===== config.mk =====
export PLATFORM = ihp-sg13g2
export DESIGN_NAME = usehint_ctrl_flat
export DESIGN_NICKNAME = d
export VERILOG_FILES = /design/src/rtl/Dilithium_pkg.sv /design/src/rtl/usehint_ctrl_if.sv /design/src/rtl/usehint_coeff.sv /design/src/rtl/usehint_ctrl.sv /design/src/flat_wrapper.sv
export SDC_FILE = /design/constraint.sdc
export NUM_CORES = 1
export LEC_CHECK = 0
export BUFFER_PORTS_ARGS = -buffer_cell sg13g2_buf_4
export CORE_MARGIN = 20
export CORE_UTILIZATION = 35
export CTS_CLUSTER_SIZE = 8
export DETAILED_ROUTE_END_ITERATION = 7
export PLACE_DENSITY = 0.52
export SKIP_CTS_REPAIR_TIMING = 1
export SYNTH_ARGS = -nofsm -noshare
export SYNTH_HDL_FRONTEND = slang
export SYNTH_SLANG_ARGS = --single-unit
export TNS_END_PERCENT = 20

===== constraint.sdc =====
create_clock -name clk -period 7.6 [get_ports clk]
set_clock_uncertainty 0.2 [all_clocks]
set_input_delay 0.38 -clock clk [delete_from_list [all_inputs] [get_ports clk]]
set_output_delay 0.38 -clock clk [all_outputs]
set_load 0.05 [all_outputs]

===== src/rtl/Dilithium_pkg.sv =====
// Shared Dilithium constants plus the UseHint controller's derived modulus and FSM states.
package Dilithium_pkg;

    localparam int unsigned Q      = 8380417;
    localparam int unsigned GAMMA2 = (Q - 1) / 32;
    localparam int unsigned K      = 4;

    // Decompose step size and the number of distinct high parts.
    localparam int unsigned ALPHA  = 2 * GAMMA2;
    localparam int unsigned M      = (Q - 1) / ALPHA;

    typedef enum logic [1:0] {
        StIdle,
        StRun,
        StDrain,
        StDone
    } state_e;

endpackage


===== src/rtl/usehint_ctrl_if.sv =====
// Job control, coefficient-read and result-write signals of the UseHint controller.
interface usehint_ctrl_if
    import Dilithium_pkg::*;
#(
    parameter int unsigned R_WIDTH  = 32,
    parameter int unsigned R1_WIDTH = 4,
    parameter int unsigned NPOLY    = K
);
    localparam int unsigned AW = $clog2(NPOLY) + 8;

    logic                start;
    logic                busy;
    logic                done;
    logic                rd_en;
    logic [AW-1:0]       rd_addr;
    logic [R_WIDTH-1:0]  rd_r;
    logic                rd_h;
    logic                wr_valid;
    logic                wr_ready;
    logic [AW-1:0]       wr_addr;
    logic [R1_WIDTH-1:0] wr_data;

    // Controller side.
    modport master (
        input  start, rd_r, rd_h, wr_ready,
        output busy, done, rd_en, rd_addr, wr_valid, wr_addr, wr_data
    );

    // Requester / memory / sink side.
    modport slave (
        output start, rd_r, rd_h, wr_ready,
        input  busy, done, rd_en, rd_addr, wr_valid, wr_addr, wr_data
    );

endinterface


===== src/rtl/usehint_coeff.sv =====
// Combinational Decompose of one coefficient followed by the hint adjustment of its high part.
// The input is expected to be already reduced into [0, Q-1].
module usehint_coeff
    import Dilithium_pkg::*;
#(
    parameter int unsigned R_WIDTH  = 32,
    parameter int unsigned R1_WIDTH = 4
) (
    input  logic [R_WIDTH-1:0]  i_r,
    input  logic                i_h,
    output logic [R1_WIDTH-1:0] o_r1
);

    logic [63:0]        w_r;
    logic [63:0]        w_quot;
    logic [63:0]        w_r1;
    logic [63:0]        w_res;
    logic signed [63:0] w_r0;

    // Rounded quotient by threshold counting, centred remainder, wrap of the top bucket, hint.
    always_comb begin
        w_r    = 64'(i_r);
        w_quot = '0;
        // r belongs to bucket j when r > j*ALPHA - GAMMA2, giving r0 in (-GAMMA2, GAMMA2].
        for (int unsigned j = 1; j <= M; j++) begin
            if (w_r > 64'(j * ALPHA - GAMMA2)) begin
                w_quot = w_quot + 64'd1;
            end
        end
        w_r0 = $signed(w_r) - $signed(w_quot * 64'(ALPHA));
        w_r1 = w_quot;
        // r - r0 = Q-1 folds onto high part 0 with the low part pulled down by one.
        if (w_quot == 64'(M)) begin
            w_r1 = '0;
            w_r0 = w_r0 - 64'sd1;
        end
        if (!i_h) begin
            w_res = w_r1;
        end else if (w_r0 > 64'sd0) begin
            w_res = (w_r1 == 64'(M - 1)) ? '0 : w_r1 + 64'd1;
        end else begin
            w_res = (w_r1 == 64'd0) ? 64'(M - 1) : w_r1 - 64'd1;
        end
        o_r1 = R1_WIDTH'(w_res);
    end

endmodule


===== src/rtl/usehint_ctrl.sv =====
// UseHint job controller: streams NPOLY*256 (r, h) pairs from memory through a
// 3-stage pipeline (issue, capture, register) and writes r1 results with back-pressure.
module usehint_ctrl
    import Dilithium_pkg::*;
#(
    parameter int unsigned R_WIDTH  = 32,
    parameter int unsigned R1_WIDTH = 4,
    parameter int unsigned NPOLY    = K
) (
    input logic            clk,
    input logic            reset,
    usehint_ctrl_if.master bus
);

    localparam int unsigned   AW        = $clog2(NPOLY) + 8;
    localparam logic [AW-1:0] LAST_ADDR = AW'(NPOLY * 256 - 1);

    state_e              r_state;
    state_e              w_state_next;
    logic [AW-1:0]       r_cnt;
    logic [AW-1:0]       w_cnt_next;
    logic                w_rd_en;
    logic                w_stall;

    logic                r_s1_valid;
    logic [AW-1:0]       r_s1_addr;
    logic                r_wr_valid;
    logic [AW-1:0]       r_wr_addr;
    logic [R1_WIDTH-1:0] r_wr_data;
    logic [R1_WIDTH-1:0] w_r1;

    // A pending write that the sink refuses freezes every stage.
    assign w_stall = r_wr_valid && !bus.wr_ready;

    // FSM state and read-address counter.
    always_ff @(posedge clk or negedge reset) begin
        if (!reset) begin
            r_state <= StIdle;
            r_cnt   <= '0;
        end else begin
            r_state <= w_state_next;
            r_cnt   <= w_cnt_next;
        end
    end

    // Next state, counter advance and read strobe.
    always_comb begin
        w_state_next = r_state;
        w_cnt_next   = r_cnt;
        w_rd_en      = 1'b0;
        unique case (r_state)
            StIdle: begin
                if (bus.start) begin
                    w_state_next = StRun;
                    w_cnt_next   = '0;
                end
            end
            StRun: begin
                if (!w_stall) begin
                    w_rd_en = 1'b1;
                    if (r_cnt == LAST_ADDR) begin
                        w_state_next = StDrain;
                        w_cnt_next   = '0;
                    end else begin
                        // {poly, coeff} as one counter: coeff 255 -> 0 carries into poly.
                        w_cnt_next = r_cnt + 1'b1;
                    end
                end
            end
            StDrain: begin
                if (r_wr_valid && bus.wr_ready && (r_wr_addr == LAST_ADDR)) begin
                    w_state_next = StDone;
                end
            end
            StDone: begin
                w_state_next = StIdle;
            end
            default: begin
                w_state_next = StIdle;
            end
        endcase
    end

    usehint_coeff #(
        .R_WIDTH  (R_WIDTH),
        .R1_WIDTH (R1_WIDTH)
    ) u_coeff (
        .i_r  (bus.rd_r),
        .i_h  (bus.rd_h),
        .o_r1 (w_r1)
    );

    // S1 tags the memory output; S2 registers the result. Memory holds its data while frozen.
    always_ff @(posedge clk or negedge reset) begin
        if (!reset) begin
            r_s1_valid <= 1'b0;
            r_s1_addr  <= '0;
            r_wr_valid <= 1'b0;
            r_wr_addr  <= '0;
            r_wr_data  <= '0;
        end else if (!w_stall) begin
            r_s1_valid <= w_rd_en;
            r_s1_addr  <= r_cnt;
            r_wr_valid <= r_s1_valid;
            if (r_s1_valid) begin
                r_wr_addr <= r_s1_addr;
                r_wr_data <= w_r1;
            end
        end
    end

    assign bus.busy     = (r_state == StRun) || (r_state == StDrain);
    assign bus.done     = (r_state == StDone);
    assign bus.rd_en    = w_rd_en;
    assign bus.rd_addr  = r_cnt;
    assign bus.wr_valid = r_wr_valid;
    assign bus.wr_addr  = r_wr_addr;
    assign bus.wr_data  = r_wr_data;

endmodule


===== src/flat_wrapper.sv =====
// flat-port wrapper written by rule: the top's interface ports become plain ports
module usehint_ctrl_flat import Dilithium_pkg::*;
#(
    parameter int unsigned R_WIDTH  = 32,
    parameter int unsigned R1_WIDTH = 4,
    parameter int unsigned NPOLY    = K
)
  (clk, reset, bus_start, bus_rd_r, bus_rd_h, bus_wr_ready, bus_busy, bus_done, bus_rd_en, bus_rd_addr, bus_wr_valid, bus_wr_addr, bus_wr_data);
  usehint_ctrl_if #(.R_WIDTH(R_WIDTH), .R1_WIDTH(R1_WIDTH), .NPOLY(NPOLY)) bus_i ();
  input logic clk;
  input logic reset;
  input wire logic [$bits(bus_i.start)-1:0] bus_start;
  input wire logic [$bits(bus_i.rd_r)-1:0] bus_rd_r;
  input wire logic [$bits(bus_i.rd_h)-1:0] bus_rd_h;
  input wire logic [$bits(bus_i.wr_ready)-1:0] bus_wr_ready;
  output wire logic [$bits(bus_i.busy)-1:0] bus_busy;
  output wire logic [$bits(bus_i.done)-1:0] bus_done;
  output wire logic [$bits(bus_i.rd_en)-1:0] bus_rd_en;
  output wire logic [$bits(bus_i.rd_addr)-1:0] bus_rd_addr;
  output wire logic [$bits(bus_i.wr_valid)-1:0] bus_wr_valid;
  output wire logic [$bits(bus_i.wr_addr)-1:0] bus_wr_addr;
  output wire logic [$bits(bus_i.wr_data)-1:0] bus_wr_data;
  assign bus_i.start = bus_start;
  assign bus_i.rd_r = bus_rd_r;
  assign bus_i.rd_h = bus_rd_h;
  assign bus_i.wr_ready = bus_wr_ready;
  assign bus_busy = bus_i.busy;
  assign bus_done = bus_i.done;
  assign bus_rd_en = bus_i.rd_en;
  assign bus_rd_addr = bus_i.rd_addr;
  assign bus_wr_valid = bus_i.wr_valid;
  assign bus_wr_addr = bus_i.wr_addr;
  assign bus_wr_data = bus_i.wr_data;
  usehint_ctrl #(.R_WIDTH(R_WIDTH), .R1_WIDTH(R1_WIDTH), .NPOLY(NPOLY)) u_core (.clk(clk), .reset(reset), .bus(bus_i));
endmodule

===== ihp-sg13g2_excerpts/config.mk =====
# Excerpt of ihp-sg13g2/config.mk
# A value set with ?= is a default, which the design's own settings replace.
export DONT_USE_CELLS += \
sg13g2_lgcp_1 \
sg13g2_sighold \
sg13g2_slgcp_1 \
sg13g2_dfrbp_2
export IO_PLACER_V ?= Metal2
export IO_PLACER_H ?= Metal3
export MIN_ROUTING_LAYER    ?= Metal2
export MAX_ROUTING_LAYER    ?= Metal5

===== ihp-sg13g2_excerpts/tech.lef =====
# Excerpt of ihp-sg13g2/lef/sg13g2_tech.lef
LAYER Metal2
  TYPE ROUTING ;
  DIRECTION VERTICAL ;
  PITCH 0.48 ;
  WIDTH 0.20 ;
END Metal2
LAYER Metal3
  TYPE ROUTING ;
  DIRECTION HORIZONTAL ;
  PITCH 0.42 ;
  WIDTH 0.20 ;
END Metal3
LAYER Metal4
  TYPE ROUTING ;
  DIRECTION VERTICAL ;
  PITCH 0.48 ;
  WIDTH 0.20 ;
END Metal4
LAYER Metal5
  TYPE ROUTING ;
  DIRECTION HORIZONTAL ;
  PITCH 0.42 ;
  WIDTH 0.20 ;
END Metal5
# Excerpt of ihp-sg13g2/lef/sg13g2_stdcell.lef
SITE CoreSite
  CLASS CORE ;
  SIZE 0.48 BY 3.78 ;
END CoreSite

===== ihp-sg13g2_excerpts/setRC.tcl =====
# Excerpt of ihp-sg13g2/setRC.tcl
# Resistance in kohm and capacitance in pF, per um of wire. Final timing uses extracted values instead.
set_layer_rc -layer Metal2 -resistance 2.53519E-03 -capacitance 1.69121E-04
set_layer_rc -layer Metal3 -resistance 1.54329E-03 -capacitance 1.82832E-04
set_layer_rc -layer Metal4 -resistance 6.31424E-04 -capacitance 1.66454E-04
set_layer_rc -layer Metal5 -resistance 6.84051E-04 -capacitance 8.57431E-05
set_wire_rc -signal -resistance 2.07259E-03 -capacitance 1.73072E-04
set_wire_rc -clock -resistance 2.48603E-03 -capacitance 1.44812E-04

===== ihp-sg13g2_excerpts/cells.lib =====
/* An excerpt, not the whole library; the values are those that the flow read. Cells: for some kinds
   of gate, the type with the most total area after synthesis of run 1. Some cells of the worst
   setup path after layout of run 1 are included. Delay tables are given for some arcs of that path,
   cut to the rows and columns near its slews and loads. Where several tables fit an arc's edges,
   the slowest sets its delay; tables that set no delay on this path are left out. Other cells,
   attributes and tables are omitted. */
/* ihp-sg13g2/lib/sg13g2_stdcell_typ_1p20V_25C.lib */
library (sg13g2_stdcell_typ_1p20V_25C) {
  delay_model : table_lookup;
  capacitive_load_unit (1,pf);
  leakage_power_unit : "1pW";
  time_unit : "1ns";
  voltage_unit : "1V";
  nom_temperature : 25;
  nom_voltage : 1.2;
  operating_conditions (sg13g2_stdcell_typ_1p20V_25C) {
    process : 1;
    temperature : 25;
    voltage : 1.2;
  }
  lu_table_template (TIMING_DELAY_7x7ds1) {
    variable_1 : input_net_transition;
    variable_2 : total_output_net_capacitance;
  }
  cell (sg13g2_a21o_1) {
    area : 12.7008;
    cell_leakage_power : 158.296;
    pin (X) {
      direction : "output";
      function : "((A1*A2)+B1)";
    }
    pin (A1) {
      direction : "input";
      capacitance : 0.00271758;
    }
    pin (A2) {
      direction : "input";
      capacitance : 0.00280734;
    }
    pin (B1) {
      direction : "input";
      capacitance : 0.00263163;
    }
  }
  cell (sg13g2_a221oi_1) {
    area : 14.5152;
    pin (Y) {
      direction : "output";
      function : "!((A1*A2)+(B1*B2)+C1)";
      timing () {
        related_pin : "B1";
        timing_sense : negative_unate;
        timing_type : combinational;
        when : "(A1 * !A2 * B2 * !C1)";
        cell_rise (TIMING_DELAY_7x7ds1) {
          index_1 ("0.0966, 0.174");
          index_2 ("0.001, 0.0234");
          values ( \
            "0.122105, 0.32595", \
            "0.141586, 0.351917" \
          );
        }
      }
    }
    pin (A1) {
      direction : "input";
      capacitance : 0.00296655;
    }
    pin (A2) {
      direction : "input";
      capacitance : 0.00300247;
    }
    pin (B1) {
      direction : "input";
      capacitance : 0.00292453;
    }
    pin (B2) {
      direction : "input";
      capacitance : 0.00302059;
    }
    pin (C1) {
      direction : "input";
      capacitance : 0.0028559;
    }
  }
  cell (sg13g2_and4_1) {
    area : 14.5152;
    pin (X) {
      direction : "output";
      function : "(A*B*C*D)";
      timing () {
        related_pin : "C";
        timing_sense : positive_unate;
        timing_type : combinational;
        cell_rise (TIMING_DELAY_7x7ds1) {
          index_1 ("0.174, 0.3294, 0.6408");
          index_2 ("0.001, 0.0234");
          values ( \
            "0.185561, 0.270213", \
            "0.219531, 0.307341", \
            "0.270197, 0.363509" \
          );
        }
      }
    }
    pin (A) {
      direction : "input";
      capacitance : 0.00236977;
    }
    pin (B) {
      direction : "input";
      capacitance : 0.00249579;
    }
    pin (C) {
      direction : "input";
      capacitance : 0.00249119;
    }
    pin (D) {
      direction : "input";
      capacitance : 0.00249915;
    }
  }
  cell (sg13g2_dfrbpq_1) {
    area : 48.9888;
    cell_leakage_power : 510.516;
    pin (Q) {
      direction : "output";
      function : "IQ";
    }
    pin (CLK) {
      direction : "input";
      capacitance : 0.00276968;
    }
    pin (D) {
      direction : "input";
      capacitance : 0.00141962;
    }
    pin (RESET_B) {
      direction : "input";
      capacitance : 0.00508666;
    }
    ff (IQ,IQN) {
      clear : "RESET_B'";
      clocked_on : "CLK";
      next_state : "D";
    }
  }
  cell (sg13g2_mux2_1) {
    area : 18.144;
    cell_leakage_power : 246.339;
    pin (X) {
      direction : "output";
      function : "(!S*A0)+(S*A1)";
    }
    pin (A0) {
      direction : "input";
      capacitance : 0.00278055;
    }
    pin (A1) {
      direction : "input";
      capacitance : 0.00288461;
    }
    pin (S) {
      direction : "input";
      capacitance : 0.00505031;
    }
  }
  cell (sg13g2_nand3_1) {
    area : 9.072;
    pin (Y) {
      direction : "output";
      function : "!(A*B*C)";
      timing () {
        related_pin : "A";
        timing_sense : negative_unate;
        timing_type : combinational;
        cell_fall (TIMING_DELAY_7x7ds1) {
          index_1 ("0.174, 0.3294");
          index_2 ("0.001, 0.0234");
          values ( \
            "0.0856332, 0.252329", \
            "0.108146, 0.311207" \
          );
        }
      }
    }
    pin (A) {
      direction : "input";
      capacitance : 0.00287977;
    }
    pin (B) {
      direction : "input";
      capacitance : 0.00300949;
    }
    pin (C) {
      direction : "input";
      capacitance : 0.00297917;
    }
  }
  cell (sg13g2_nor2_1) {
    area : 7.2576;
    cell_leakage_power : 82.9235;
    pin (Y) {
      direction : "output";
      function : "!(A+B)";
    }
    pin (A) {
      direction : "input";
      capacitance : 0.00304068;
    }
    pin (B) {
      direction : "input";
      capacitance : 0.00291906;
    }
  }
  cell (sg13g2_o21ai_1) {
    area : 9.072;
    cell_leakage_power : 126.64;
    pin (Y) {
      direction : "output";
      function : "!((A1+A2)*B1)";
    }
    pin (A1) {
      direction : "input";
      capacitance : 0.00337155;
    }
    pin (A2) {
      direction : "input";
      capacitance : 0.0033406;
    }
    pin (B1) {
      direction : "input";
      capacitance : 0.00320963;
    }
  }
  cell (sg13g2_or4_1) {
    area : 14.5152;
    pin (X) {
      direction : "output";
      function : "(A+B+C+D)";
      timing () {
        related_pin : "B";
        timing_sense : positive_unate;
        timing_type : combinational;
        cell_fall (TIMING_DELAY_7x7ds1) {
          index_1 ("0.0186, 0.0966, 0.174");
          index_2 ("0.001, 0.0234, 0.039");
          values ( \
            "0.181325, 0.268258, 0.309495", \
            "0.207851, 0.294941, 0.336359", \
            "0.227657, 0.315357, 0.35701" \
          );
        }
      }
    }
    pin (A) {
      direction : "input";
      capacitance : 0.00258785;
    }
    pin (B) {
      direction : "input";
      capacitance : 0.00249715;
    }
    pin (C) {
      direction : "input";
      capacitance : 0.00246439;
    }
    pin (D) {
      direction : "input";
      capacitance : 0.00238229;
    }
  }
}

# Yosys cells after proc, flatten, opt, wreduce, memory -nomap -nowiden
# Index checks and enable logic that the tools add are counted.
[word_totals]
ramBits = 0
mem_bits_ro = 0
input_bits = 37
n_memories = 0
ff_bits = 38
word_cells = 101
latchBits = 0
[op_classes]
n_eq_ne = 11
n_shift = 0
n_div = 0
muxes = 33
n_addsub = 20
n_mul = 1
magnitude_cmp = 17
n_reduce_logical = 11
bitwise_logic = 1
[op_table]
columns = ["operator", "n"]
rows = [
  ["$mux 64", 17],
  ["$add 64x1->64 const B", 15],
  ["$gt 32x23->1 const B", 8],
  ["$gt 32x22->1 const B", 4],
  ["$eq 64x4->1 const B", 1],
  ["$eq 64x5->1 const B", 1],
  ["$gt 32x21->1 const B", 2],
  ["$gt 64x1->1 const B", 1],
  ["$logic_not 64->1", 1],
  ["$mul 64x10->55 const B", 1],
  ["$sub 33x64->64", 1],
  ["$sub 64x2->64 const B", 1],
  ["$gt 32x18->1 const B", 1],
  ["$gt 32x20->1 const B", 1],
  ["$mux 10", 3],
  ["$eq 10x10->1 const B", 2],
  ["$pmux 10 s2", 1],
  ["$mux 4", 4],
  ["$add 10x1->10 const B", 1],
  ["$mux 2", 4],
  ["$pmux 2 s4", 1],
  ["$add 4x1->4 const B", 1],
  ["$eq 2x2->1 const B", 2],
  ["$ne 2x1->1 const B", 2],
  ["13 further kinds", 18],
]

# Logic depth before layout (Yosys ltp)
# Gate-level depths: netlist of run 1.
[logic_depth]
word_depth = 39
ltp_mapped = 24

# Hierarchy
# Synthesis of run 1 repeated with hierarchy kept, for this count alone.
[unflattened]
hier_cells = 585
area_unflattened_um2 = 7554.5
[modules_own_cells]
columns = ["mod", "area_per_inst_um2", "seq_area_each_um2", "instances", "cells_per_inst"]
rows = [
  ["usehint_coeff", 4461.0, 0.0, 1, 443],
  ["usehint_ctrl", 3093.5, 1861.6, 1, 142],
]

# Worst setup path before layout of run 1
# Ideal clock, no wire load.
[synth_path]
path_kind = "in2reg"
start = "input bus_rd_r[12]"
end = "register u_core.r_wr_data[1] (netlist: u_core.bus.wr_data[1])"
stages = 22
required_time_ps = 7273
t_arrival_ps = 3194
setup_ps = 127
path_slack_ps = 4080
n_path_buf = 4
cell_sequence = "buf_8 -> and3_2 -> buf_8 -> and4_1 -> nand3_1 -> a21o_1 -> a22oi_1 -> a21o_1 -> buf_2 -> mux2_2 -> a221oi_1 -> o21ai_1 -> a21o_1 -> and3_2 -> buf_2 -> or2_1 -> or4_1 -> a221oi_1 -> and4_1 -> a21o_2 -> mux2_1 -> nor3_2"
[synth_between]
elab_chain_cells = 39
elab_cells_between_ends = 62
[synth_rtl]
columns = ["element", "line_no", "rtl"]
rows = [
  ["from (decl)", "flat_wrapper.sv:13", "input wire logic [$bits(bus_i.rd_r)-1:0] bus_rd_r;"],
  ["$gt 32x18->1", "usehint_coeff.sv:26", "if (w_r > 64'(j * ALPHA - GAMMA2)) begin"],
  ["$mux 1", "usehint_coeff.sv:26", ""],
  ["$add 64x1->64", "usehint_coeff.sv:27", "w_quot = w_quot + 64'd1;"],
  ["$mux 64", "usehint_coeff.sv:26", ""],
  ["$add 64x1->64", "usehint_coeff.sv:27", ""],
  ["$mux 64", "usehint_coeff.sv:26", ""],
  ["$add 64x1->64", "usehint_coeff.sv:27", ""],
  ["$mux 64", "usehint_coeff.sv:26", ""],
  ["[... 23 more ...]", "-", ""],
  ["$mux 64", "usehint_coeff.sv:26", ""],
  ["$mul 64x10->55", "usehint_coeff.sv:30", "w_r0 = $signed(w_r) - $signed(w_quot * 64'(ALPHA));"],
  ["$sub 33x64->64", "usehint_coeff.sv:30", ""],
  ["$sub 64x2->64", "usehint_coeff.sv:35", "w_r0 = w_r0 - 64'sd1;"],
  ["$mux 64", "usehint_coeff.sv:33", "if (w_quot == 64'(M)) begin"],
  ["$gt 64x1->1", "usehint_coeff.sv:39", "end else if (w_r0 > 64'sd0) begin"],
  ["$mux 4", "usehint_coeff.sv:39", ""],
  ["$mux 4 *", "usehint_coeff.sv:37", "if (!i_h) begin"],
  ["to (signal assigned)", "usehint_ctrl.sv:107", "r_wr_data <= w_r1;"],
  ["to (decl)", "usehint_ctrl.sv:29", "logic [R1_WIDTH-1:0] r_wr_data;"],
]
# Every way passes the cells marked *; elsewhere a longest branch is shown, timed or not.
# A chain may end at the register's enable or synchronous reset.

# Final worst setup path of run 1
[layout_path]
start = "input bus_rd_r[26]"
end = "register u_core.r_wr_data[1] (netlist: u_core.bus.wr_data[1])"
# The elaborated chain is that of the path after synthesis.

# The excerpt's cells in the synthesized netlist of run 1
[synth_cell_usage]
columns = ["cell_type", "n", "area_um2"]
rows = [
  ["dfrbpq_1", 38, 1861.6],
  ["mux2_1", 28, 508.0],
  ["a21o_1", 29, 368.3],
  ["o21ai_1", 40, 362.9],
  ["nor2_1", 45, 326.6],
  ["nand3_1", 31, 281.2],
  ["a221oi_1", 14, 203.2],
  ["and4_1", 11, 159.7],
  ["or4_1", 10, 145.2],
  ["other types (30)", 307, 3211.0],
  ["all cells", 553, 7427.6],
]

# Slew, load and delay along the final worst setup path of run 1
# Extracted parasitics: loads include the wires, and delays are computed at the effective capacitance, not at the whole load.
[layout_launch]
path_kind = "in2reg"
port_arrival_ns = 0.3800
[layout_path_arcs]
columns = ["cell_type", "pins", "edge_in_out", "wire_delay_in_ns", "input_slew_ns", "fanout", "load_pF", "cell_delay_ns", "t_out_ns"]
rows = [
  ["buf_4", "A->X", "fall->fall", 0.0001, 0.0001, 3, 0.0150, 0.0632, 0.4433],
  ["nor4_2", "A->Y", "fall->rise", 0.0001, 0.0253, 5, 0.0278, 0.2741, 0.7175],
  ["nand3_1", "C->Y", "rise->fall", 0.0004, 0.2809, 6, 0.0438, 0.4076, 1.1254],
  ["nand2b_2", "A_N->Y", "fall->fall", 0.0008, 0.3841, 2, 0.0117, 0.2218, 1.3480],
  ["a21o_1", "B1->X", "fall->fall", 0.0002, 0.0681, 3, 0.0147, 0.1503, 1.4985],
  ["a21o_2", "B1->X", "fall->fall", 0.0001, 0.0613, 3, 0.0174, 0.1621, 1.6606],
  ["a21o_1", "A2->X", "fall->fall", 0.0003, 0.0508, 3, 0.0151, 0.1541, 1.8150],
  ["o21ai_1", "A2->Y", "fall->rise", 0.0002, 0.0634, 5, 0.0286, 0.2720, 2.0871],
  ["a22oi_1", "B2->Y", "rise->fall", 0.0005, 0.3049, 3, 0.0131, 0.1791, 2.2668],
  ["buf_1", "A->X", "fall->fall", 0.0001, 0.1487, 7, 0.0376, 0.1875, 2.4544],
  ["a221oi_1", "B1->Y", "fall->rise", 0.0008, 0.1224, 1, 0.0080, 0.1928, 2.6480],
  ["o21ai_1", "B1->Y", "rise->fall", 0.0001, 0.1665, 2, 0.0084, 0.1053, 2.7534],
  ["a22oi_1", "A1->Y", "fall->rise", 0.0001, 0.0818, 3, 0.0162, 0.1691, 2.9225],
  ["nand3_1", "A->Y", "rise->fall", 0.0002, 0.1742, 2, 0.0092, 0.1464, 3.0692],
  ["or4_1", "B->X", "fall->fall", 0.0001, 0.1175, 1, 0.0050, 0.2287, 3.2980],
  ["a221oi_1", "B2->Y", "fall->rise", 0.0000, 0.0474, 1, 0.0115, 0.2121, 3.5102],
  ["and4_1", "C->X", "rise->rise", 0.0002, 0.2045, 1, 0.0062, 0.2122, 3.7225],
  ["a21o_2", "A2->X", "rise->rise", 0.0001, 0.0518, 3, 0.0188, 0.1345, 3.8571],
  ["mux2_1", "S->X", "rise->fall", 0.0003, 0.0547, 1, 0.0075, 0.1731, 4.0305],
  ["nor3_2", "A->Y", "fall->rise", 0.0001, 0.0467, 1, 0.0021, 0.0836, 4.1142],
]
[layout_path_end]
t_arrival_ns = 4.1142
required_time_ns = 7.4471
path_slack_ns = 3.3329

==> out/qor.yml, run 1 <==
synthCells: 553
n_fill_cell: 1279
die_y_um: 185.7
cp_max_fo: 7
grtUsageTotal: 0.07360
firstDrtPassIters: 4
pwr-share-clk: 0.201
critPathMaxStageDelay_ns: 0.41
reg2regPathDepth: 9
antenna_left: 0
p_int_mw: 0.5089
outcome: "completed"
placementRows: 37
p_leak_nw: 798.7
fin_nets: 645
tightestPinTransition_ns: 0.4045
grt_max_degree: 9
cts_root_buf: "buf_8"
criticalPathCategory: "input port to flop"
synth_top_cell_area_share: 0.2506
ys_seq_elements: 38
cts_tree: "done"
rsz0062_at_grt: "false"
period_share: 0.5615
dp_hpwl_um: 15860
io-pin-count: 65
worst-path-buf-inv: 2
ys_types: 39
grt_remaining_overflow: 0
drv_fanout: 0
area_growth_pct: 11.19
drt_iter0_drc: 381
synth_area_leaders: "dfrbpq_1 25%, mux2_1 6.8%, a21o_1 5.0%, o21ai_1 4.9%, nor2_1 4.4%"
startpoint_type: "input port"
ys_warn_count: 1
swShare: 0.2805
start_util: 0.3652
port_buffers: 64
finalCriticalPeriod_ns: 4.267
p_sw_mw: 0.1987
p_per_area_mw_per_mm2: 85.77
final_util: 0.4060
slew_viol_final: 0
wire_per_inst_um: 31.50
grt_pass1_wl_um: 29040
routabilityCongestion: 0.5316
ff_latch_area_mm2: 0.001862
drc: 0
max_cap_violations: 0
grt_pass1_vias: 4355
clk_transition_reported_paths_ns: 0.03
fp.dieW_um: 185.7
cts.sinks: 38
end_kind: "flop"
core-area_mm2: 0.02034
slew_headroom: 0.8387
drive_gt1_frac: 0.1743
multi_input_area_mm2: 0.005004
yosysMostFrequentCell: "nor2_1"
synth-seq-area-share: 0.2506
path_depth: 20
comb_power_share: 0.278
wl_um: 19150
peakVddDrop_mv: 1.265
holdPathStages: 2
synth_area_leader_cell: "dfrbpq_1"
synthesis.area_mm2: 0.007428
hold_path.class: "flop to flop"
required_ns: 7.45
clk_latency_ns: 0.17
arrival_ns: 4.11
path_cells: "buf_4 > nor4_2 > nand3_1 > nand2b_2 > a21o_1 > a21o_2 > a21o_1 > o21ai_1 > a22oi_1 > buf_1 > a221oi_1 > o21ai_1 > a22oi_1 > nand3_1 > or4_1 > a221oi_1 > and4_1 > a21o_2 > mux2_1 > nor3_2"
fmax_mhz: 234.4
vias_per_cell: 7.319
stdcell_area_mm2: 0.008259
num_antenna_cells: 0
synth_nets: 590
clockBufferDepth: 2
p_seq_frac: 0.520
crit_path_top_delay_cell: "nand3_1"
setup_viol: 0
synth_common_cells: "45 x nor2_1, 41 x nand2_1, 40 x o21ai_1, 38 x dfrbpq_1, 32 x a21oi_1"
timing.hold.ws_ns: 0.08185
finalSetupTns_ns: 0
die_area_mm2: 0.03448
antenna_found_initial: 0
syn_area_per_cell_um2: 13.43
hold_violations: 0
placed_area_mm2: 0.008036
cpLargestDelayFamily: "compound AO/OA/AOI/OAI gates"
cts_made_buffers: 9
h-tree-depth: 3
num_tap_cells: 0
via_count: 4450
synth_ff_type: "dfrbpq_1"
==> worst paths after layout <==
| check | slack (ns) | start | end |
|---|---|---|---|
| max reg2reg | 6.04 | u_core.bus.wr_valid$_DFFE_PN0N_ | u_core.bus.rd_addr[8]$_DFFE_PN0P_ |
| max | 3.33 | bus_rd_r[26] | u_core.bus.wr_data[1]$_DFFE_PN0P_ |
| min reg2reg | 0.08 | u_core.bus.wr_data[2]$_DFFE_PN0P_ | u_core.bus.wr_data[2]$_DFFE_PN0P_ |
| min | 0.08 | u_core.bus.wr_data[2]$_DFFE_PN0P_ | u_core.bus.wr_data[2]$_DFFE_PN0P_ |
| max in group asynchronous | 6.26 | reset | u_core.r_s1_valid$_DFFE_PN0N_ |
| min in group asynchronous | 0.21 | reset | u_core.bus.wr_addr[8]$_DFFE_PN0P_ |
==> stage by stage <==
stage | setup slack [ns] | cells | power (mW)
floorplan | 4.080 | 553 | 0.4895
global placement | 3.299 | 597 | 0.5715
detailed placement | 3.285 | 597 | 0.5713
CTS | 3.443 | 608 | 0.7143
global route | 3.209 | 608 | 0.7400
finish | 3.333 | 608 | 0.7084
==> flip-flops by register name, indices dropped and copies added, names as in the netlist <==
name	flops
u_core.bus.rd_addr	10
u_core.bus.wr_addr	10
u_core.bus.wr_data	4
u_core.bus.wr_valid	1
u_core.r_s1_addr	10
u_core.r_s1_valid	1
u_core.r_state	2
==> cell usage in the layout (no fill, tap or decap) <==
cell type | netlist | final
nor4_1 | 7 | 7
nand4_1 | 15 | 15
nand3_1 | 31 | 31
a22oi_1 | 14 | 14
inv_1 | 11 | 13
nand2b_1 | 14 | 14
nand3b_1 | 6 | 6
nor3_2 | 2 | 2
or3_1 | 4 | 4
and3_1 | 7 | 7
and3_2 | 2 | 2
buf_8 | 4 | 9
buf_4 | 12 | 64
mux2_1 | 28 | 28
nor2_1 | 45 | 45
nor2_2 | 3 | 3
and4_1 | 11 | 11
nor4_2 | 8 | 8
xnor2_1 | 12 | 12
nor3_1 | 20 | 20
a21o_1 | 29 | 29
xor2_1 | 7 | 7
nor2b_1 | 13 | 13
a21oi_1 | 32 | 32
a21oi_2 | 9 | 9
nand2_1 | 41 | 41
dfrbpq_1 | 38 | 38
a21o_2 | 2 | 2
buf_1 | 16 | 25
mux2_2 | 1 | 1
or4_1 | 10 | 10
nand2b_2 | 1 | 1
a221oi_1 | 14 | 14
o21ai_1 | 40 | 40
and2_1 | 14 | 14
nand2_2 | 4 | 4
or2_1 | 12 | 12
nor2b_2 | 1 | 1
==> tightest hold or removal path: stages (launching register included) <==
cell      delay [ns]
dfrbpq_1        0.18
nand2_1         0.04
o21ai_1         0.04
==> final cells by class <==
| class | count | area share |
|---|---|---|
| flip-flops and latches | 38 | 0.2254 |
| repair buffers | 89 | 0.1344 |
| multi-input cells | 459 | 0.6059 |
| inverters | 11 | 0.007250 |
| clock inverters | 2 | 0.001318 |
| clock buffers | 9 | 0.02570 |
==> power groups by stage <==
stage	Sequential, mW	Combinational, mW	Clock (mW)
floorplan	0.414	0.0755	0
global placement	0.373	0.199	0
detailed placement	0.373	0.198	0
CTS	0.371	0.199	0.144
global route	0.376	0.211	0.152
finish	0.369	0.197	0.143
==> cells by family after synthesis <==
family / count (synthesis) / share of synthesized area
AOI/OAI and AO/OA: 140 / 0.2068
xor gates and xnor gates: 19 / 0.03713
buffers and inverters: 56 / 0.07573
DFF: 38 / 0.2506
muxes: 29 / 0.07108
and+or+nand+nor: 271 / 0.3586
==> layer usage <==
metal / share of wire / GRT usage / vias to the layer above / wire [µm]
Metal4: 0.047 / 0 / 0 / 897
Metal2: 0.46 / 0.1687 / 2124 / 8821
Metal1: - / - / 2144 / -
Metal3: 0.49 / 0.1296 / 182 / 9431
Metal5: 0 / 0 / - / 0
Note: power is estimated with default switching activity, not from simulation.
==> run 2, diff against run 1 <==
--- a/config.mk
+++ b/config.mk
@@ -10,7 +10,7 @@
 export CORE_UTILIZATION = 35
 export CTS_CLUSTER_SIZE = 8
 export DETAILED_ROUTE_END_ITERATION = 7
-export PLACE_DENSITY = 0.52
+export PLACE_DENSITY = 0.54
 export SKIP_CTS_REPAIR_TIMING = 1
 export SYNTH_ARGS = -nofsm -noshare
 export SYNTH_HDL_FRONTEND = slang
==> constraint.sdc (replaced) <==
create_clock -name clk -period 3.8 [get_ports clk]
set_clock_uncertainty 0.2 [all_clocks]
set_input_delay 0.19 -clock clk [delete_from_list [all_inputs] [get_ports clk]]
set_output_delay 0.19 -clock clk [all_outputs]
set_load 0.05 [all_outputs]
==> out/qor.yml, run 2 (synthesized netlist as in run 1, its figures left out) <==
placementRows: 37
clk_transition_reported_paths_ns: 0.03
setup_viol: 0
final_common_cell: "buf_1"
grtUsageTotal: 0.07778
cts_made_buffers: 9
dp_hpwl_um: 16710
hold_path.class: "input port to flop"
slew_headroom: 0.8485
cts_tree: "done"
grt_pass1_wl_um: 30690
swShare: 0.2823
drc: 0
cts_root_buf: "buf_8"
timing.hold.ws_ns: 0.02222
multi_input_area_mm2: 0.005017
num_tap_cells: 0
ff_latch_area_mm2: 0.001862
p_per_area_mw_per_mm2: 164.6
p_seq_frac: 0.520
core-area_mm2: 0.02034
stdcell_area_mm2: 0.008642
peakVddDrop_mv: 1.240
p_int_mw: 1.020
start_util: 0.3652
grt_max_degree: 9
routabilityCongestion: 0.5217
required_ns: 3.64
firstDrtPassIters: 5
clk_latency_ns: 0.17
place_inst: 625
antenna_found_initial: 0
fmax_mhz: 276.4
cp_max_fo: 8
clockBufferDepth: 2
tightestPinTransition_ns: 0.3799
period_share: 0.9521
n_fill_cell: 1305
outcome: "completed"
fp.dieW_um: 185.7
drv_fanout: 0
placed_area_mm2: 0.008241
cts.sinks: 38
comb_power_share: 0.282
arrival_ns: 3.46
io-pin-count: 65
layout_common_cells: "70 x buf_1, 64 x buf_4, 45 x nor2_1"
drive_gt1_frac: 0.1705
wire_per_inst_um: 30.49
max_cap_violations: 0
antenna_left: 0
via_count: 4617
grt_remaining_overflow: 0
p_sw_mw: 0.4017
grt_pass1_vias: 4596
slew_viol_final: 0
pwr-share-clk: 0.198
num_antenna_cells: 0
vias_per_cell: 7.027
criticalPathCategory: "input port to flop"
port_buffers: 64
startpoint_type: "input port"
fin_nets: 694
hold_violations: 0
die_y_um: 185.7
p_leak_nw: 769.3
p_total_mw: 1.423
area_growth_pct: 16.34
drt_iter0_drc: 353
end_kind: "flop"
h-tree-depth: 3
die_area_mm2: 0.03448
finalCriticalPeriod_ns: 3.618
finalSetupTns_ns: 0
wl_um: 20030
fin_cells: 657
run 2: cell count changes in the layout (fill, tap and decap cells not counted), sizes merged:
cell | before | now
buf | 98 | 146
dlygate4sd3 | 0 | 1
run 2: critical path, stage by stage:
cell and delay, ns:
buf_4 0.06, nor4_2 0.21, and2_1 0.14, buf_2 0.13, and4_1 0.22, nand2_2 0.10, a22oi_1 0.18, buf_1 0.13
a21oi_2 0.07, a21o_1 0.15, a22oi_1 0.17, buf_1 0.14, mux2_1 0.19, or2_1 0.13, a22oi_1 0.12, nand3_1 0.17
or4_1 0.23, a221oi_1 0.14, and4_1 0.20, a21o_2 0.14, mux2_1 0.17, o21ai_1 0.09
run 2: final cells by class:
type                    instances  area share
clock buffers                   9     0.02456
clock inverters                 2    0.001260
inverters                      11    0.006928
multi-input cells             459      0.5805
flip-flops and latches         38      0.2154
repair buffers                138      0.1713
run 2: worst paths after layout:
path                                              startpoint                                 to  slack, ns  cells past startpoint
setup reg to reg             u_core.bus.wr_valid$_DFFE_PN0N_  u_core.bus.wr_addr[1]$_DFFE_PN0P_       2.25                      5
hold / removal                                      bus_rd_h  u_core.bus.wr_data[3]$_DFFE_PN0P_       0.02                      3
min in group asynchronous                              reset    u_core.r_s1_addr[8]$_DFFE_PN0N_       0.37                      2
hold reg to reg            u_core.bus.wr_data[0]$_DFFE_PN0P_  u_core.bus.wr_data[0]$_DFFE_PN0P_       0.08                      2
setup / recovery                                 bus_rd_r[7]  u_core.bus.wr_data[2]$_DFFE_PN0P_       0.18                     22
max in group asynchronous                              reset    u_core.r_s1_addr[0]$_DFFE_PN0N_       2.47                      4
run 2: per-layer routing:
| layer | global-route usage | wire length [µm] | up-vias |
|---|---|---|---|
| Metal1 | - | - | 2251 |
| Metal2 | 0.1780 | 9406 | 2174 |
| Metal3 | 0.1358 | 9664 | 183 |
| Metal4 | 0.001708 | 890 | 9 |
| Metal5 | 0 | 70 | - |
run 2: power groups by stage:
| stage | clock network (mW) | registers (mW) | logic [mW] |
|---|---|---|---|
| final | 0.282 | 0.740 | 0.401 |
| after global routing | 0.301 | 0.754 | 0.431 |
| after CTS | 0.287 | 0.744 | 0.404 |
| after detailed placement | 0 | 0.748 | 0.402 |
| after global placement | 0 | 0.745 | 0.400 |
| after floorplan | 0 | 0.828 | 0.151 |
run 2: per-stage QoR:
step / setup slack (ns) / util
final: 0.1820 / 0.4249
after global routing: -0.01795 / 0.4249
after CTS: 0.1328 / 0.4161
after detailed placement: -0.03609 / 0.4051
after global placement: -0.01047 / 0.4051
after floorplan: 0.4697 / -
==> run 3, diff against run 2 <==
--- a/config.mk
+++ b/config.mk
@@ -10,7 +10,7 @@
 export CORE_UTILIZATION = 35
 export CTS_CLUSTER_SIZE = 8
 export DETAILED_ROUTE_END_ITERATION = 7
-export PLACE_DENSITY = 0.54
+export PLACE_DENSITY = 0.52
 export SKIP_CTS_REPAIR_TIMING = 1
 export SYNTH_ARGS = -nofsm -noshare
 export SYNTH_HDL_FRONTEND = slang
==> constraint.sdc (replaced) <==
create_clock -name clk -period 4.15 [get_ports clk]
set_clock_uncertainty 0.2 [all_clocks]
set_input_delay 0.2075 -clock clk [delete_from_list [all_inputs] [get_ports clk]]
set_output_delay 0.2075 -clock clk [all_outputs]
set_load 0.05 [all_outputs]
==> out/qor.yml, run 3 (synthesized netlist as in run 1, its figures left out) <==
antenna_left: 0
routabilityCongestion: 0.5273
grt_pass1_wl_um: 30040
grt_max_degree: 9
max_cap_violations: 0
area_growth_pct: 12.26
start_util: 0.3652
fmax_mhz: 260.1
drc: 0
firstDrtPassIters: 5
clk_latency_ns: 0.17
cts_made_buffers: 9
crit_path_top_delay_cell: "nand3_1"
core-area_mm2: 0.02034
num_tap_cells: 0
cpLargestDelayFamily: "simple AND/OR/NAND/NOR gates"
period_share: 0.9265
end_kind: "flop"
fp.dieW_um: 185.7
clockBufferDepth: 2
slew_headroom: 0.8408
via_count: 4357
reg2regPathDepth: 7
rsz0062_at_grt: "false"
die_y_um: 185.7
reg2reg_slack_ns: 2.53
fin_nets: 656
p_leak_nw: 785.7
arrival_ns: 3.69
grt_pass1_vias: 4545
hold_path.class: "input port to async pin"
wl_um: 19380
n_fill_cell: 1323
antenna_found_initial: 0
h-tree-depth: 3
cts_tree: "done"
peakVddDrop_mv: 2.678
placed_area_mm2: 0.008116
r2r_start: "u_core.bus.wr_valid$_DFFE_PN0N_"
cts_root_buf: "buf_8"
multi_input_area_mm2: 0.005004
path_cells: "buf_4 > nor4_2 > nand3_1 > a21oi_2 > a22oi_1 > a21o_1 > xnor2_1 > or4_1 > a221oi_1 > o21ai_1 > a22oi_1 > nand3_1 > or4_1 > a221oi_1 > and4_1 > a21o_2 > mux2_1 > nor3_2"
grt_remaining_overflow: 0
slew_viol_final: 0
p_per_area_mw_per_mm2: 155.5
clk_transition_reported_paths_ns: 0.03
startpoint_type: "input port"
vias_per_cell: 7.039
cp_max_fo: 6
layout_common_cells: "64 x buf_4, 45 x nor2_1, 41 x nand2_1"
drt-metal2-wl_um: 8976
grtUsageTotal: 0.07582
port_buffers: 64
final_common_cell: "buf_4"
setup_viol: 0
finalCriticalPeriod_ns: 3.845
stdcell_area_mm2: 0.008339
drive_gt1_frac: 0.1712
cts.sinks: 38
timing.hold.ws_ns: 0.04235
wl_metal4_um: 844
required_ns: 3.99
outcome: "completed"
placementRows: 37
drv_fanout: 0
die_area_mm2: 0.03448
dr_wl_metal3_um: 9563
criticalPathCategory: "input port to flop"
num_antenna_cells: 0
tightestPinTransition_ns: 0.3992
dp_hpwl_um: 16230
worst-path-buf-inv: 1
drt_iter0_drc: 328
wire_per_inst_um: 31.31
io-pin-count: 65
hold_violations: 0
reg2reg_to: "u_core.bus.wr_data[1]$_DFFE_PN0P_"
critPathMaxStageDelay_ns: 0.31
finalSetupTns_ns: 0
ff_latch_area_mm2: 0.001862
==> run 3: cell types whose count changed in the layout (fill, tap and decap cells not counted) <==
cell	delta
nor2b_1	+1
nor3_2	-1
a21o_1	+1
buf_1	-34
buf_2	-3
dlygate4sd3_1	-1
nor3_1	+1
nor2b_2	-1
a21o_2	-1
==> run 3: per-layer routing <==
| layer | up-vias | GRT usage | part of all wire |
|---|---|---|---|
| Metal2 | 2026 | 0.1722 | 0.46 |
| Metal1 | 2171 | - | - |
| Metal4 | 0 | 0.001182 | 0.044 |
| Metal5 | - | 0 | 0 |
| Metal3 | 160 | 0.1338 | 0.49 |
==> run 3: worst max path at each step <==
stage | depth (start not counted) | startpoint | to
CTS | 19 | bus_rd_r[13] | u_core.bus.wr_data[1]$_DFFE_PN0P_
floorplan | 22 | bus_rd_r[12] | u_core.bus.wr_data[1]$_DFFE_PN0P_
detailed placement | 19 | bus_rd_r[29] | u_core.bus.wr_data[1]$_DFFE_PN0P_
global route | 19 | bus_rd_r[29] | u_core.bus.wr_data[1]$_DFFE_PN0P_
global placement | 19 | bus_rd_r[13] | u_core.bus.wr_data[1]$_DFFE_PN0P_
finish | 18 | bus_rd_r[29] | u_core.bus.wr_data[1]$_DFFE_PN0P_
==> run 3: area by class of cell <==
cell class,instances,area share
Timing Repair Buffer,100,0.1427
Clock inverter,2,0.001305
Sequential cell,38,0.2232
Multi-Input combinational cell,459,0.6001
Clock buffer,9,0.02546
Inverter,11,0.007180
==> run 3: through the flow <==
stage,cells,power [mW],util,setup slack (ns)
6_report,619,1.296,0.4100,0.3052
5_1_grt,619,1.357,0.4100,0.1474
4_1_cts,619,1.308,0.4100,0.3954
3_5_place_dp,608,1.048,0.3990,0.2322
3_3_place_gp,608,1.047,0.3990,0.2580
2_1_floorplan,553,0.8963,-,0.8022
==> run 3: worst reg2reg max path, stage by stage, from the launching register on <==
cell      delay [ns]
dfrbpq_1        0.19
nor2b_1         0.30
nor2b_1         0.28
buf_1           0.20
nand2_1         0.08
nor2_1          0.04
mux2_1          0.12
nor3_2          0.08
==> run 3: power by group <==
part           total [mW]  switching (mW)  internal, mW
registers           0.676          0.0574         0.618
logic               0.362           0.209         0.154
clock network       0.258          0.0973         0.160
total                1.30           0.363         0.932
